`config.mk`:
```
export PLATFORM = ihp-sg13g2
export DESIGN_NAME = knn_vote_classifier
export DESIGN_NICKNAME = d
export VERILOG_FILES = /design/src/rtl/knn_pkg.sv /design/src/rtl/knn_class_tally.sv /design/src/rtl/knn_vote_classifier.sv
export SDC_FILE = /design/constraint.sdc
export NUM_CORES = 1
export LEC_CHECK = 0
export BUFFER_PORTS_ARGS = -buffer_cell sg13g2_buf_2
export CAP_MARGIN = 20
export CELL_PAD_IN_SITES_DETAIL_PLACEMENT = 0
export CELL_PAD_IN_SITES_GLOBAL_PLACEMENT = 2
export CORE_MARGIN = 24
export CORE_UTILIZATION = 15
export CTS_CLUSTER_SIZE = 5
export DETAILED_ROUTE_END_ITERATION = 8
export GPL_ROUTABILITY_DRIVEN = 0
export PLACE_DENSITY_LB_ADDON = 0.12
export SLEW_MARGIN = 10
export SYNTH_ARGS = -nofsm -noshare
export SYNTH_HDL_FRONTEND = slang
export SYNTH_SLANG_ARGS = --single-unit
```
`constraint.sdc`:
```
create_clock -name clk -period 2.8 [get_ports clk]
set_input_delay 0.42 -clock clk [delete_from_list [all_inputs] [get_ports clk]]
set_output_delay 0.42 -clock clk [all_outputs]
set_load 0.05 [all_outputs]
```
`src/rtl/knn_pkg.sv`:
```
// knn_pkg: shared definitions for the KNN vote classifier.
//   state_t  : controller states IDLE / COUNT / RESOLVE / DONE
//   clog2    : ceiling log2 for use in parameter/port widths
//   CLASSES  : class count for the default label width
package knn_pkg;

    typedef enum logic [1:0] {
        IDLE    = 2'd0,
        COUNT   = 2'd1,
        RESOLVE = 2'd2,
        DONE    = 2'd3
    } state_t;

    localparam int TYPE_W_DEF = 3;
    localparam int CLASSES    = 1 << TYPE_W_DEF;

    function automatic int clog2(input int v);
        int r;
        r = 0;
        while ((1 << r) < v) r++;
        return r;
    endfunction

endpackage

```
`src/rtl/knn_class_tally.sv`:
```
// knn_class_tally: per-class vote counter bank with optional distance-sum bank.
//   Optional feature macro: TIE_BREAK_DIST_EN (adds the dsum bank and its ports).
// Ports:
//   clk, rst          clock, async active-low reset
//   i_clear           clear every tally (start of a new vector)
//   i_inc             add one vote to class i_inc_idx
//   i_inc_idx         class receiving the vote
//   i_inc_dist        distance added to that class's dsum (macro only)
//   i_rd_idx          class being read
//   o_rd_cnt          vote count of class i_rd_idx
//   o_rd_dsum         distance sum of class i_rd_idx (macro only)
module knn_class_tally #(
    parameter int TYPE_W = 3,
    parameter int CNT_W  = 3
`ifdef TIE_BREAK_DIST_EN
    ,
    parameter int DIST_W = 16,
    parameter int DSUM_W = 19
`endif
) (
    input  logic              clk,
    input  logic              rst,
    input  logic              i_clear,
    input  logic              i_inc,
    input  logic [TYPE_W-1:0] i_inc_idx,
`ifdef TIE_BREAK_DIST_EN
    input  logic [DIST_W-1:0] i_inc_dist,
    output logic [DSUM_W-1:0] o_rd_dsum,
`endif
    input  logic [TYPE_W-1:0] i_rd_idx,
    output logic [CNT_W-1:0]  o_rd_cnt
);

    localparam int C = 1 << TYPE_W;

    logic [CNT_W-1:0] r_cnt [C];

    always_ff @(posedge clk or negedge rst) begin
        if (!rst) begin
            for (int c = 0; c < C; c++) r_cnt[c] <= '0;
        end else if (i_clear) begin
            for (int c = 0; c < C; c++) r_cnt[c] <= '0;
        end else if (i_inc) begin
            r_cnt[i_inc_idx] <= r_cnt[i_inc_idx] + CNT_W'(1);
        end
    end

    assign o_rd_cnt = r_cnt[i_rd_idx];

`ifdef TIE_BREAK_DIST_EN
    logic [DSUM_W-1:0] r_dsum [C];

    always_ff @(posedge clk or negedge rst) begin
        if (!rst) begin
            for (int c = 0; c < C; c++) r_dsum[c] <= '0;
        end else if (i_clear) begin
            for (int c = 0; c < C; c++) r_dsum[c] <= '0;
        end else if (i_inc) begin
            r_dsum[i_inc_idx] <= r_dsum[i_inc_idx] + DSUM_W'(i_inc_dist);
        end
    end

    assign o_rd_dsum = r_dsum[i_rd_idx];
`endif

endmodule

```
`src/rtl/knn_vote_classifier.sv`:
```
// knn_vote_classifier: majority vote over the K nearest entries of a sorted
// (distance, label) vector, result offered on a valid/ready handshake.
//   Optional feature macro: TIE_BREAK_DIST_EN (equal votes resolved by the
//   smaller distance sum, then lower class index; otherwise lower index wins).
// Ports:
//   clk, rst            clock, async active-low reset
//   in_valid/in_ready   vector handshake; in_ready high only while idle
//   ascending           1: nearest entry at index 0, 0: nearest at index N-1
//   in, in_type         packed distances / labels, entry i in slice i
//   out_class/out_votes winning class and its vote count
//   out_valid/out_ready result handshake; result held until accepted
//
// state   | meaning
// IDLE    | waiting for a vector, in_ready=1
// COUNT   | tallying one captured entry per cycle, K cycles
// RESOLVE | scanning classes 0..C-1, one per cycle, keeping the best
// DONE    | result presented, waiting for out_ready
module knn_vote_classifier
    import knn_pkg::*;
#(
    parameter int L      = 5,
    parameter int W      = 16,
    parameter int TYPE_W = 3,
    parameter int K      = 5
) (
    input  logic                        clk,
    input  logic                        rst,
    input  logic                        in_valid,
    output logic                        in_ready,
    input  logic                        ascending,
    input  logic [W*(1<<L)-1:0]         in,
    input  logic [TYPE_W*(1<<L)-1:0]    in_type,
    output logic [TYPE_W-1:0]           out_class,
    output logic [clog2(K+1)-1:0]       out_votes,
    output logic                        out_valid,
    input  logic                        out_ready
);

    localparam int N      = 1 << L;
    localparam int C      = 1 << TYPE_W;
    localparam int CNT_W  = clog2(K + 1);
    localparam int MAX_KC = (K > C) ? K : C;
    localparam int TMR_W  = (clog2(MAX_KC) < 1) ? 1 : clog2(MAX_KC);

    generate
        if (K < 1 || K > N) begin : g_bad_k
            $error("knn_vote_classifier: K must be in 1..N");
        end
    endgenerate

    state_t             r_state;
    state_t             w_state_nxt;
    logic [TMR_W-1:0]   r_tmr;
    logic [TYPE_W-1:0]  r_cls;
    logic [TYPE_W-1:0]  r_best_class;
    logic [CNT_W-1:0]   r_best_cnt;
    logic [TYPE_W-1:0]  r_type [K];
    logic [TYPE_W-1:0]  w_near_type [K];
    logic [CNT_W-1:0]   w_rd_cnt;
    logic               w_capture;
    logic               w_tc;
    logic               w_take;
    logic               w_in_ready;

    // Entries beyond the K nearest are never voted on.
    logic               w_unused_bits;
    assign w_unused_bits = ^{in, in_type};

    // Reorder into nearest-first so COUNT always consumes slot 0.
    for (genvar g = 0; g < K; g++) begin : g_pick_type
        assign w_near_type[g] = ascending ? in_type[TYPE_W*g +: TYPE_W]
                                          : in_type[TYPE_W*(N-1-g) +: TYPE_W];
    end

`ifdef TIE_BREAK_DIST_EN
    localparam int DSUM_W = W + CNT_W;

    logic [W-1:0]       r_dist [K];
    logic [W-1:0]       w_near_dist [K];
    logic [DSUM_W-1:0]  r_best_dsum;
    logic [DSUM_W-1:0]  w_rd_dsum;

    for (genvar g = 0; g < K; g++) begin : g_pick_dist
        assign w_near_dist[g] = ascending ? in[W*g +: W] : in[W*(N-1-g) +: W];
    end
`endif

    assign w_capture = in_valid && w_in_ready;
    assign w_tc      = (r_tmr == '0);

    // State register
    always_ff @(posedge clk or negedge rst) begin
        if (!rst) r_state <= IDLE;
        else      r_state <= w_state_nxt;
    end

    // Next-state logic
    always_comb begin
        w_state_nxt = r_state;
        case (r_state)
            IDLE:    if (in_valid) w_state_nxt = COUNT;
            COUNT:   if (w_tc)     w_state_nxt = RESOLVE;
            RESOLVE: if (w_tc)     w_state_nxt = DONE;
            DONE:    if (out_ready) w_state_nxt = IDLE;
            default: w_state_nxt = IDLE;
        endcase
    end

    // Output logic
    always_comb begin
        w_in_ready = 1'b0;
        out_valid  = 1'b0;
        case (r_state)
            IDLE:    w_in_ready = 1'b1;
            DONE:    out_valid  = 1'b1;
            default: ;
        endcase
    end

    assign in_ready  = w_in_ready;
    assign out_class = r_best_class;
    assign out_votes = r_best_cnt;

    // Best starts at cnt 0, so a zero-vote class can never displace a voted one.
    always_comb begin
        w_take = 1'b0;
        if (w_rd_cnt > r_best_cnt) begin
            w_take = 1'b1;
        end
`ifdef TIE_BREAK_DIST_EN
        else if (w_rd_cnt == r_best_cnt && w_rd_dsum < r_best_dsum) begin
            w_take = 1'b1;
        end
`endif
    end

    always_ff @(posedge clk or negedge rst) begin
        if (!rst) begin
            r_tmr        <= '0;
            r_cls        <= '0;
            r_best_class <= '0;
            r_best_cnt   <= '0;
            for (int j = 0; j < K; j++) r_type[j] <= '0;
`ifdef TIE_BREAK_DIST_EN
            r_best_dsum  <= '0;
            for (int j = 0; j < K; j++) r_dist[j] <= '0;
`endif
        end else if (w_capture) begin
            r_tmr        <= TMR_W'(K - 1);
            r_cls        <= '0;
            r_best_class <= '0;
            r_best_cnt   <= '0;
            for (int j = 0; j < K; j++) r_type[j] <= w_near_type[j];
`ifdef TIE_BREAK_DIST_EN
            r_best_dsum  <= '0;
            for (int j = 0; j < K; j++) r_dist[j] <= w_near_dist[j];
`endif
        end else begin
            case (r_state)
                COUNT: begin
                    for (int j = 0; j < K - 1; j++) r_type[j] <= r_type[j+1];
`ifdef TIE_BREAK_DIST_EN
                    for (int j = 0; j < K - 1; j++) r_dist[j] <= r_dist[j+1];
`endif
                    if (w_tc) begin
                        r_tmr <= TMR_W'(C - 1);
                        r_cls <= '0;
                    end else begin
                        r_tmr <= r_tmr - TMR_W'(1);
                    end
                end
                RESOLVE: begin
                    if (w_take) begin
                        r_best_class <= r_cls;
                        r_best_cnt   <= w_rd_cnt;
`ifdef TIE_BREAK_DIST_EN
                        r_best_dsum  <= w_rd_dsum;
`endif
                    end
                    r_cls <= r_cls + TYPE_W'(1);
                    if (!w_tc) r_tmr <= r_tmr - TMR_W'(1);
                end
                default: ;
            endcase
        end
    end

    knn_class_tally #(
        .TYPE_W (TYPE_W),
        .CNT_W  (CNT_W)
`ifdef TIE_BREAK_DIST_EN
        ,
        .DIST_W (W),
        .DSUM_W (DSUM_W)
`endif
    ) u_tally (
        .clk        (clk),
        .rst        (rst),
        .i_clear    (w_capture),
        .i_inc      (r_state == COUNT),
        .i_inc_idx  (r_type[0]),
`ifdef TIE_BREAK_DIST_EN
        .i_inc_dist (r_dist[0]),
        .o_rd_dsum  (w_rd_dsum),
`endif
        .i_rd_idx   (r_cls),
        .o_rd_cnt   (w_rd_cnt)
    );

endmodule

```
* Word level (Yosys, flattened, before mapping)
Cells that the tools add are included.
Word-level totals: bits in registers 53, bits of input ports 613, output and inout bits 8, logic and storage cells 87
Operators by class: $add $sub $neg 3, magnitude comparators 4, equality and inequality tests 9, muxes and demuxes 39, bitwise gates (word level) 2, reductions and logical operators 12
Operator list (count):
- $mux 3 | 21
- $mux 24 | 2
- $bwmux 24 | 1
- $mux 12 | 2
- $bmux 3 s3 | 2
- $pmux 3 s2 | 2
- $demux 3 s3 | 1
- $ge 4x4->1 const B | 2
- $mux 2 | 4
- $ne 2x2->1 const B | 4
- $not 3->4 | 2
- $pmux 2 s4 | 1
- $add 3x1->3 const B | 2
- $ne 3x2->1 const B | 2
- $reduce_and 2->1 | 3
- $reduce_bool 2->1 | 3
- $eq 2x2->1 const B | 2
- $lt 4x1->1 const B | 1
- $reduce_and 4->1 | 1
- $gt 3x3->1 | 1
- $logic_not 3->1 | 1
- $mux 1 | 3
- $reduce_bool 3->1 | 1
- $sub 3x1->3 const B | 1
- 3 further kinds | 4

* Logic depth before layout (Yosys ltp)
Gate-level depths: netlist (run 1).
word-level depth 9, gate-level depth with buffers 8, mapped depth without buffers 5

* Modules after synthesis
A second synthesis (run 1) with hierarchy kept.
Second synthesis, totals: cell total of the unflattened synthesis 389, area total of the unflattened synthesis 6244.4 µm²
By module, submodules not included:
- knn_class_tally | instances 1, cells each 195, area each 3196.9 µm², seq. area each 1175.7 µm²
- knn_vote_classifier | instances 1, cells each 194, area each 3047.4 µm², seq. area each 1420.7 µm²

* Worst setup path after synthesis (run 1)
Ideal clock, no wire load.
kind flip-flop to flip-flop, start point reg r_state[0], end point reg r_best_cnt[1], in the netlist out_votes[1], library setup time 0.124 ns, arrival 1.196 ns, required time 2.676 ns, slack 1.480 ns, stages on the path, launching flop included 7, buffers on the path 1, period minus slack after synthesis 1.320 ns, path through dfrbpq_1 -> nor2_1 -> and2_1 -> buf_1 -> nor2_1 -> and4_1 -> or4_1
Between the ends: longest elaborated chain between the ends 5, elaborated cells on any way between the ends 8, those cells by class eq/ne: 1; mux: 2; reduce/logical: 5
RTL lines:
- start, declared | line knn_vote_classifier.sv:51 | state_t r_state;
- start signal, assigned | line knn_vote_classifier.sv:94 | else r_state <= w_state_nxt;
- $logic_not 2->1 * | line knn_vote_classifier.sv:113 | case (r_state)
- $mux 1 * | line knn_vote_classifier.sv:113
- via in_ready | line knn_vote_classifier.sv:29 | output logic in_ready,
- $logic_and 1x1->1 * | line knn_vote_classifier.sv:88 | assign w_capture = in_valid && w_in_ready;
- $reduce_bool 2->1 (no line)
- $reduce_and 2->1 (no line)
- end signal, assigned | line knn_vote_classifier.sv:175 | r_best_cnt <= w_rd_cnt;
- end, declared | line knn_vote_classifier.sv:56 | logic [CNT_W-1:0] r_best_cnt;
Mark *: on every way through the listed nets, which the timed path passes. The rest lies on a longest branch. A chain may end at the register's enable or synchronous reset.

* Final worst setup path (run 1)
start point reg r_cls[2], end point reg r_best_cnt[0], in the netlist out_votes[0]
Between the ends: longest elaborated chain between the ends 8, elaborated cells on any way between the ends 11, those cells by class order compare: 1; mux: 7; bitwise: 1; reduce/logical: 2
RTL lines:
- start, declared | line knn_vote_classifier.sv:54 | logic [TYPE_W-1:0] r_cls;
- start signal, assigned | line knn_vote_classifier.sv:180 | r_cls <= r_cls + TYPE_W'(1);
- $not 3->4 (implied by the code) * | line knn_class_tally.sv:48 | assign o_rd_cnt = r_cnt[i_rd_idx];
- $bmux 3 s3 * | line knn_class_tally.sv:48
- $mux 3 (implied by the code) * (2 in series) | line knn_class_tally.sv:48
- $gt 3x3->1 | line knn_vote_classifier.sv:127 | if (w_rd_cnt > r_best_cnt) begin
- $mux 1 | line knn_vote_classifier.sv:127
- $reduce_bool 2->1 (no line)
- $reduce_and 2->1 (no line)
Every way passes the cells marked *; elsewhere a longest branch is shown, timed or not. The select of a mux whose other input is x is not followed.

==> impl_metrics.csv, run 1 <==
group,metric,value,unit
detailed_routing,drt-total-wl,16300,um
placement,detailed_place_hpwl,12800,um
power,p_leak,2050,nW
grt,gr-total-overflow,0,
sta,setup_ws,1.02,ns
final_layout,mostFrequentLayoutCells,"nand2_1 (60), dfrbpq_1 (53), buf_2 (43), buf_1 (38), nand3_1 (37)",
setup_path,crit_type,"reg -> reg",
placement,numPortBuffers,42,
setup_path,required,2.87,ns
sta,hold_viol,0,
detailed_routing,dr_wl_metal3,8570,um
floorplan,coreArea,39300,sq um
clock_network,root_buffer,"buf_8",
power,p_sw,1.09,mW
floorplan,die-area,61800,sq um
final_layout,drive_gt1_share,12.3,%
final_layout,fin_util,16.9,%
worst_hold_path,hold_depth,2,
sta,rsz0062_at_grt,"no",
run,cap_violations,0,
synth,synth_area,6030,sq um
grt,antenna_found_initial,0,
detailed_routing,vias,2918,
clock_network,ctsHtreeMaxLevel,3,
clock_network,clock_sinks,53,
sta,fin_crit_sh,63.7,%
detailed_routing,drt-metal2-wl,7650,um
power,p_int,2.16,mW
setup_path,cp-start-kind,"flip-flop",
final_layout,num-nets-final,1051,
sta,fmax,561,MHz
sta,tightestPinTransition,0.440,ns
synth,seq_area_frac_synth,43.1,%
grt,grt_pass1_vias,3288,
clock_network,cts.path.max_buffers,2,
status,status,"finished, final reports clean",
detailed_routing,dr.first_iter.drc_count,145,
floorplan,rows,52,
setup_path,ff2ff_path_depth,7,
setup_path,end_kind,"flip-flop",
sta,slew_viol_final,0,
sta,hold_slack,0.287,ns
power,power.density,489,nW/um^2
floorplan,die_h,249,um
final_layout,mostFrequentLayoutCell,"nand2_1",
sta,setup_viol,0,
final_layout,n_antenna_cell,0,
sta,drv_fanout,0,
synth,synth_nets,990,
detailed_routing,firstDrtPassIters,4,
clock_network,cts_buffers,9,
setup_path,cp_max_fo,8,
grt,track_usage,3.63,%
grt,grt_pass1_wl,24600,um
synth,synth_warnings,1,
clock_network,postCtsSetupBuffers,0,
sta,timing.slew.headroom,82.4,%
synth,netlist-cell-type-count,30,
grt,grt_max_degree,9,
power,ir_drop,3920,uV
power,seq_power_share,48.7,%
floorplan,die_x,249,um
clock_network,path_clk_slew,0.03,ns
synth,ys_ff_latch,53,
floorplan,io-pin-count,621,
synth,post_synth.cell_area_avg,16.0,sq um
clock_network,hold_buffers,0,
detailed_routing,wl_per_cell,37.0,um
clock_network,insertion_delay,0.18,ns
detailed_routing,drc,0,
power,swShare,33.6,%
power,power,3.25,mW
sta,finalClockSkew,0.00374,ns
synth,netlist_instances,377,
detailed_routing,antenna_left,0,
floorplan,initial_core_util,15.3,%
floorplan,tapCellCount,0,
clock_network,cts_tree,"built",
detailed_routing,dr_wl_metal4,34,um
clock_network,post_cts_resized,0,
placement,post-place-ws,0.992,ns
power,p_comb_share,37.3,%
power,clkPwrFrac,14.0,%
final_layout,area_delta_synth_final,10.3,%
worst_hold_path,hold_path.class,"reg -> reg",
sta,fin_setup_tns,0,ns
setup_path,arrival,1.85,ns
sta,finalCriticalPeriod,1.78,ns
detailed_routing,viasPerCell,6.65,
-- cell usage after synthesis --
master,number,area (sq um)
nand2_1,60,435
dfrbpq_1,53,2600
nand3_1,37,336
o21ai_1,34,308
mux2_1,22,399
a22oi_1,20,217
and2_1,19,172
buf_1,18,131
nor2_1,18,131
mux4_1,10,381
or4_1,10,145
buf_2,9,81.6
nor2b_1,9,81.6
inv_1,8,43.5
a21oi_1,6,54.4
nand4_1,6,65.3
nor3_1,6,54.4
a21o_1,5,63.5
nand2b_1,5,45.4
a221oi_1,4,58.1
buf_4,4,58.1
nand3b_1,3,38.1
or2_1,3,27.2
and4_1,2,29.0
a21oi_2,1,14.5
and3_1,1,12.7
nand2_2,1,10.9
nor4_1,1,10.9
xnor2_1,1,14.5
xor2_1,1,14.5
-- routing by layer --
layer   global-route usage [%]  part of all wire (%)  vias up
Metal5                       0                     0        -
Metal4                       0                  0.21        0
Metal3                    6.84                    53       10
Metal2                    7.74                    47     1386
Metal1                       -                     -     1522
-- kinds of logic after synthesis --
group | after synthesis | share of synthesized area [%]
DFF | 53 | 43.1
xor gates and xnor gates | 2 | 0.481
muxes | 32 | 12.9
and+or+nand+nor | 181 | 26.4
AOI/OAI and AO/OA | 70 | 11.9
buffers and inverters | 39 | 5.21
-- registers in the layout, summed over array words and instances, names as in the netlist --
signal and flops:
out_class 3, out_votes 3, r_cls 3, r_state 2, r_tmr 3, r_type 15
u_tally.r_cnt 24
-- layout make-up --
| cell class | instances | area [sq um] |
|---|---|---|
| fillers | 2910 | 32700 |
| clock buffers | 9 | 212 |
| inverters | 8 | 43.5 |
| repair buffers | 81 | 666 |
| flip-flops and latches | 53 | 2600 |
| multi-input cells | 285 | 3120 |
| clock inverters | 3 | 16.3 |
-- critical path: stages, from the launching register on --
cell      delay, ns
dfrbpq_1       0.18
buf_1          0.29
mux4_1         0.32
mux2_1         0.18
a22oi_1        0.15
buf_1          0.22
a221oi_1       0.12
or4_1          0.20
-- final timing paths --
kind | slack [ns] | to | start
max in group asynchronous | 1.72 | r_tmr[1]$_DFFE_PN0P_ | rst
max | 1.02 | out_votes[0]$_DFFE_PN0P_ | r_cls[2]$_DFFE_PN0P_
max reg2reg | 1.02 | out_votes[0]$_DFFE_PN0P_ | r_cls[2]$_DFFE_PN0P_
min in group asynchronous | 0.49 | r_cls[2]$_DFFE_PN0P_ | rst
min | 0.29 | r_type[8]$_DFFE_PN0P_ | r_type[8]$_DFFE_PN0P_
min reg2reg | 0.29 | r_type[8]$_DFFE_PN0P_ | r_type[8]$_DFFE_PN0P_
-- power groups by stage --
stage / combinational, mW / clock, mW / sequential [mW]
final: 1.21 / 0.455 / 1.58
after global routing: 1.36 / 0.503 / 1.62
after CTS: 1.24 / 0.474 / 1.60
after detailed placement: 1.24 / 0 / 1.60
after global placement: 1.24 / 0 / 1.60
after floorplan: 0.929 / 0 / 1.53
-- metrics by stage --
stage,instance area (sq um),cells
2_1_floorplan,6030,377
3_3_place_gp,6430,427
3_5_place_dp,6430,427
4_1_cts,6660,439
5_1_grt,6660,439
6_report,6660,439
No activity file was read; power rests on OpenSTA's default activity.
==> inputs of run 2 (changes only) <==
--- a/config.mk
+++ b/config.mk
@@ -10,7 +10,7 @@
 export CELL_PAD_IN_SITES_DETAIL_PLACEMENT = 0
 export CELL_PAD_IN_SITES_GLOBAL_PLACEMENT = 2
 export CORE_MARGIN = 24
-export CORE_UTILIZATION = 15
+export CORE_UTILIZATION = 13
 export CTS_CLUSTER_SIZE = 5
 export DETAILED_ROUTE_END_ITERATION = 8
 export GPL_ROUTABILITY_DRIVEN = 0
==> constraint.sdc (replaced) <==
create_clock -name clk -period 1.6 [get_ports clk]
set_input_delay 0.24 -clock clk [delete_from_list [all_inputs] [get_ports clk]]
set_output_delay 0.24 -clock clk [all_outputs]
set_load 0.05 [all_outputs]
==> run 2 against run 1 <==
Effect of this change:
- cell area up 4.3%
- sequential power up 74%
- register-to-register slack worse by 0.85 ns
- fmax up 24%
- power up 81%
- final cell count up 6.2%
- wire length up 4.9%
- first-iteration DRC count down 37%
- flip-flop and latch count unchanged
- die area up 12%
- global-route usage down 0.27 points
- clock power up 74%
- critical path type unchanged
==> impl_metrics.csv, run 2 (synthesis gave the netlist of run 1 again) <==
group,metric,value,unit
power,power.density,849,nW/um^2
detailed_routing,vias,3001,
sta,rsz0062_at_grt,"no",
sta,setup_ws,0.168,ns
sta,timing.slew.headroom,88.1,%
power,ir_drop,11100,uV
sta,setup_viol,0,
final_layout,largest_reg_flops,24,
setup_path,crit_type,"reg -> reg",
worst_hold_path,hold_path.class,"in -> reg",
final_layout,num-nets-final,1078,
floorplan,io-pin-count,621,
placement,post-place-ws,0.112,ns
final_layout,top_regs,"u_tally.r_cnt x24, r_type x15",
clock_network,clock_sinks,53,
detailed_routing,drc,0,
sta,drv_fanout,0,
floorplan,die_h,263,um
grt,antenna_found_initial,0,
detailed_routing,dr.first_iter.drc_count,92,
sta,finalClockSkew,0.00417,ns
final_layout,area_delta_synth_final,15.1,%
grt,grt_pass1_vias,3337,
detailed_routing,firstDrtPassIters,4,
detailed_routing,wl_per_cell,36.6,um
clock_network,ctsHtreeMaxLevel,3,
final_layout,top_register,"u_tally.r_cnt",
sta,finalCriticalPeriod,1.43,ns
setup_path,path_depth,7,
final_layout,drive_gt1_share,15.9,%
floorplan,initial_core_util,13.2,%
floorplan,die-area,69400,sq um
clock_network,path_clk_slew,0.03,ns
sta,slew_viol_final,0,
detailed_routing,antenna_left,0,
clock_network,cts.path.max_buffers,2,
grt,grt_pass1_wl,25300,um
grt,gr-total-overflow,0,
worst_hold_path,hold_depth,3,
detailed_routing,drt-total-wl,17000,um
setup_path,cp-start-kind,"flip-flop",
sta,fin_crit_sh,89.5,%
floorplan,die_x,263,um
setup_path,slowest_stage,"mux4_1",
clock_network,insertion_delay,0.18,ns
floorplan,tapCellCount,0,
setup_path,end_kind,"flip-flop",
setup_path,cp_cell_sequence,"buf_1 -> mux4_1 -> mux2_1 -> a22oi_1 -> buf_1 -> a21o_1 -> nand4_1",
setup_path,arrival,1.49,ns
clock_network,hold_buffers,0,
setup_path,max_stage_delay,0.26,ns
clock_network,root_buffer,"buf_8",
setup_path,cp_max_fo,6,
grt,grt_max_degree,9,
floorplan,coreArea,45500,sq um
sta,fmax,698,MHz
clock_network,cts_tree,"built",
floorplan,rows,56,
sta,hold_viol,0,
setup_path,required,1.65,ns
clock_network,cts_buffers,9,
clock_network,postCtsSetupBuffers,0,
final_layout,mostFrequentLayoutCells,"nand2_1 (60), buf_2 (55), dfrbpq_1 (52), buf_1 (47), nand3_1 (37)",
sta,tightestPinTransition,0.299,ns
setup_path,path_delay_family,"multiplexers",
clock_network,post_cts_resized,0,
setup_path,worstPathBufferInverterCount,2,
detailed_routing,viasPerCell,6.44,
placement,numPortBuffers,42,
final_layout,mostFrequentLayoutCell,"nand2_1",
final_layout,n_antenna_cell,0,
placement,detailed_place_hpwl,13800,um
grt,track_usage,3.36,%
setup_path,cpMostUsedCell,"buf_1",
status,status,"finished, final reports clean",
sta,fin_setup_tns,0,ns
setup_path,ff2ff_path_depth,7,
run,cap_violations,0,
power,p_leak,2420,nW
## run 2: per-stage QoR
stage / std cells / hold WS, ns / utilization (%) / total power [mW] / instance area (sq um)
after global routing: 466 / 0.264 / 15.2 / 6.34 / 6940
after floorplan: 377 / 0.264 / - / 4.31 / 6030
after global placement: 454 / 0.280 / 14.7 / 5.20 / 6700
after CTS: 466 / 0.249 / 15.2 / 6.00 / 6930
after detailed placement: 454 / 0.283 / 14.7 / 5.17 / 6700
final: 466 / 0.273 / 15.2 / 5.89 / 6940
## run 2: metal layers
layer | wire (um) | vias to the layer above | global-route usage [%] | part of all wire [%]
Metal4 | 105 | 0 | 0 | 0.62
Metal2 | 8270 | 1404 | 7.27 | 49
Metal1 | - | 1578 | - | -
Metal5 | 0 | - | 0 | 0
Metal3 | 8670 | 19 | 6.24 | 51
## run 2: path summary, 6_finish.rpt
check,startpoint,end,slack [ns]
hold reg to reg,r_type[5]$_DFFE_PN0P_,r_type[5]$_DFFE_PN0P_,0.29
hold / removal,in_type[13],r_type[1]$_DFFE_PN0P_,0.27
min in group asynchronous,rst,u_tally.r_cnt[6]$_DFFE_PN0P_,0.32
max in group asynchronous,rst,r_type[6]$_DFFE_PN0P_,0.88
setup reg to reg,r_cls[2]$_DFFE_PN0P_,out_class[1]$_DFFE_PN0P_,0.17
setup / recovery,r_cls[2]$_DFFE_PN0P_,out_class[1]$_DFFE_PN0P_,0.17
## run 2: worst min-delay path: cells and delay by family
family / cells / cell delay (ns)
AO/OA/AOI/OAI: 2 / 0.13
buffers and inverters: 1 / 0.06
## run 2: area by class of cell
class,instances,area (sq um)
Clock buffer,9,212
Clock inverter,3,16.3
Fill cell,3407,38600
Inverter,8,43.5
Multi-Input combinational cell,285,3120
Sequential cell,53,2600
Timing Repair Buffer,108,945
## run 2: power by group
part	total, mW	internal [mW]	switching, mW
clock network	0.791	0.421	0.368
logic	2.35	1.05	1.30
registers	2.75	2.45	0.303
==> inputs of run 3 (changes only) <==
--- a/config.mk
+++ b/config.mk
@@ -9,7 +9,7 @@
 export CAP_MARGIN = 20
 export CELL_PAD_IN_SITES_DETAIL_PLACEMENT = 0
 export CELL_PAD_IN_SITES_GLOBAL_PLACEMENT = 2
-export CORE_MARGIN = 24
+export CORE_MARGIN = 17
 export CORE_UTILIZATION = 13
 export CTS_CLUSTER_SIZE = 5
 export DETAILED_ROUTE_END_ITERATION = 8
==> run 3 against run 2 <==
Effect of this change:
- clock-buffer cell count stayed put
- highest routed layer unchanged
- global-route usage is 0.33 points higher
- critical path type unchanged
- critical endpoint is now u_tally.r_cnt[11]$_DFFE_PN0P_
- worst hold slack better by 0.0038 ns
==> impl_metrics.csv, run 3 (synthesis gave the netlist of run 1 again) <==
group,metric,value,unit
detailed_routing,dr_wl_metal4,38,um
detailed_routing,drc,0,
detailed_routing,dr_wl_metal3,8200,um
detailed_routing,firstDrtPassIters,4,
detailed_routing,wl_per_cell,35.5,um
floorplan,die_x,249,um
floorplan,io-pin-count,621,
clock_network,cts_tree,"built",
floorplan,initial_core_util,13.2,%
run,cap_violations,0,
final_layout,fin_util,15.3,%
sta,drv_fanout,0,
grt,antenna_found_initial,0,
setup_path,cp_max_fo,8,
setup_path,cp-start-kind,"flip-flop",
setup_path,slowest_stage,"mux4_1",
grt,grt_pass1_vias,3373,
grt,grt_pass1_wl,25000,um
detailed_routing,dr.first_iter.drc_count,117,
setup_path,worstPathBufferInverterCount,2,
final_layout,num-nets-final,1082,
setup_path,path_delay_family,"multiplexers",
grt,grt_busiest_layer,"Metal2",
grt,gr-total-overflow,0,
clock_network,insertion_delay,0.19,ns
floorplan,rows,56,
placement,numPortBuffers,42,
grt,groute.layer.metal2.usage,8.32,%
setup_path,required,1.67,ns
sta,tightestPinTransition,0.304,ns
final_layout,top_regs,"u_tally.r_cnt x24, r_type x15",
floorplan,die-area,62200,sq um
sta,finalClockSkew,0.00586,ns
detailed_routing,viasPerCell,6.44,
grt,grt_max_degree,9,
clock_network,cts_buffers,9,
sta,finalCriticalPeriod,1.45,ns
setup_path,path_depth,6,
final_layout,mostFrequentLayoutCell,"nand2_1",
placement,detailed_place_hpwl,13400,um
final_layout,largest_reg_flops,24,
sta,hold_viol,0,
setup_path,end_kind,"flip-flop",
setup_path,r2r_setup_slack,0.15,ns
power,ir_drop,5400,uV
detailed_routing,antenna_left,0,
grt,use_metal4,0,%
sta,slew_viol_final,0,
floorplan,die_h,249,um
setup_path,arrival,1.52,ns
sta,setup_viol,0,
detailed_routing,drt-metal2-wl,8460,um
sta,fmax,691,MHz
sta,fin_crit_sh,90.5,%
grt,track_usage,3.69,%
sta,fin_setup_tns,0,ns
detailed_routing,vias,3027,
setup_path,cpMostUsedCell,"buf_1",
clock_network,cts.path.max_buffers,2,
power,power.density,847,nW/um^2
clock_network,path_clk_slew,0.04,ns
clock_network,ctsHtreeMaxLevel,3,
setup_path,max_stage_delay,0.30,ns
setup_path,cp_cell_sequence,"buf_1 -> mux4_1 -> mux2_1 -> buf_1 -> or4_1 -> nand3_1",
setup_path,crit_type,"reg -> reg",
worst_hold_path,hold_depth,3,
worst_hold_path,hold_path.class,"in -> reg",
sta,rsz0062_at_grt,"no",
final_layout,drive_gt1_share,14.0,%
clock_network,root_buffer,"buf_8",
final_layout,mostFrequentLayoutCells,"nand2_1 (60), buf_1 (57), dfrbpq_1 (53), buf_2 (50), nand3_1 (37)",
setup_path,ff2ff_path_depth,6,
detailed_routing,drt-total-wl,16700,um
sta,timing.slew.headroom,87.9,%
clock_network,clock_sinks,53,
floorplan,tapCellCount,0,
status,status,"finished, final reports clean",
final_layout,area_delta_synth_final,15.2,%
grt,grtUsagemetal3,6.57,%
floorplan,coreArea,45500,sq um
final_layout,n_antenna_cell,0,
power,p_leak,2430,nW
final_layout,top_register,"u_tally.r_cnt",
## run 3: cell count changes in the layout (fill, tap and decap cells not counted), sizes merged
cell | before | now
buf | 117 | 121
## run 3: per-stage QoR
stage               area (sq um)  power [mW]  worst slack, ns  hold WS (ns)  cells
finish                      6950        5.88            0.153         0.277    470
global route                6950        6.31           0.0231         0.257    470
CTS                         6930        5.97           0.0963         0.259    468
detailed placement          6700        5.14            0.111         0.278    456
global placement            6700        5.17            0.104         0.280    456
floorplan                   6030        4.31            0.280         0.264    377
## run 3: path summary, 6_finish.rpt
path / from / to
max in group asynchronous: rst / out_votes[1]$_DFFE_PN0P_
worst max-delay path: r_type[12]$_DFFE_PN0P_ / u_tally.r_cnt[11]$_DFFE_PN0P_
worst max register to register: r_type[12]$_DFFE_PN0P_ / u_tally.r_cnt[11]$_DFFE_PN0P_
min in group asynchronous: rst / u_tally.r_cnt[11]$_DFFE_PN0P_
worst min register to register: r_type[0]$_DFFE_PN0P_ / r_type[0]$_DFFE_PN0P_
worst min-delay path: in_type[14] / r_type[2]$_DFFE_PN0P_
## run 3: where the power goes
part           internal (mW)  switching (mW)  total, mW
Sequential              2.45           0.295       2.74
Clock                  0.421           0.374      0.797
Combinational           1.04            1.31       2.34
Total                   3.91            1.98       5.88
## run 3: layout make-up
cell class / count / area (sq um)
Fill cell: 3355 / 38600
Multi-Input combinational cell: 285 / 3120
Sequential cell: 53 / 2600
Timing Repair Buffer: 112 / 958
Clock buffer: 9 / 212
Inverter: 8 / 43.5
Clock inverter: 3 / 16.3
## run 3: worst register-to-register path, stage by stage, from the launching register on
cell	delay [ns]
dfrbpq_1	0.23
buf_1	0.26
mux4_1	0.30
mux2_1	0.14
buf_1	0.15
or4_1	0.21
nand3_1	0.04
## run 3: layer usage
layer,share of wire [%],up-vias
Metal1,-,1591
Metal2,51,1424
Metal4,0.23,0
Metal5,0,-
Metal3,49,12
## run 3: timing repair
action,in CTS,in global routing
hold buffers,0,0
setup buffers,0,2
endpoints found under the setup margin,0,2
resized for setup,0,0
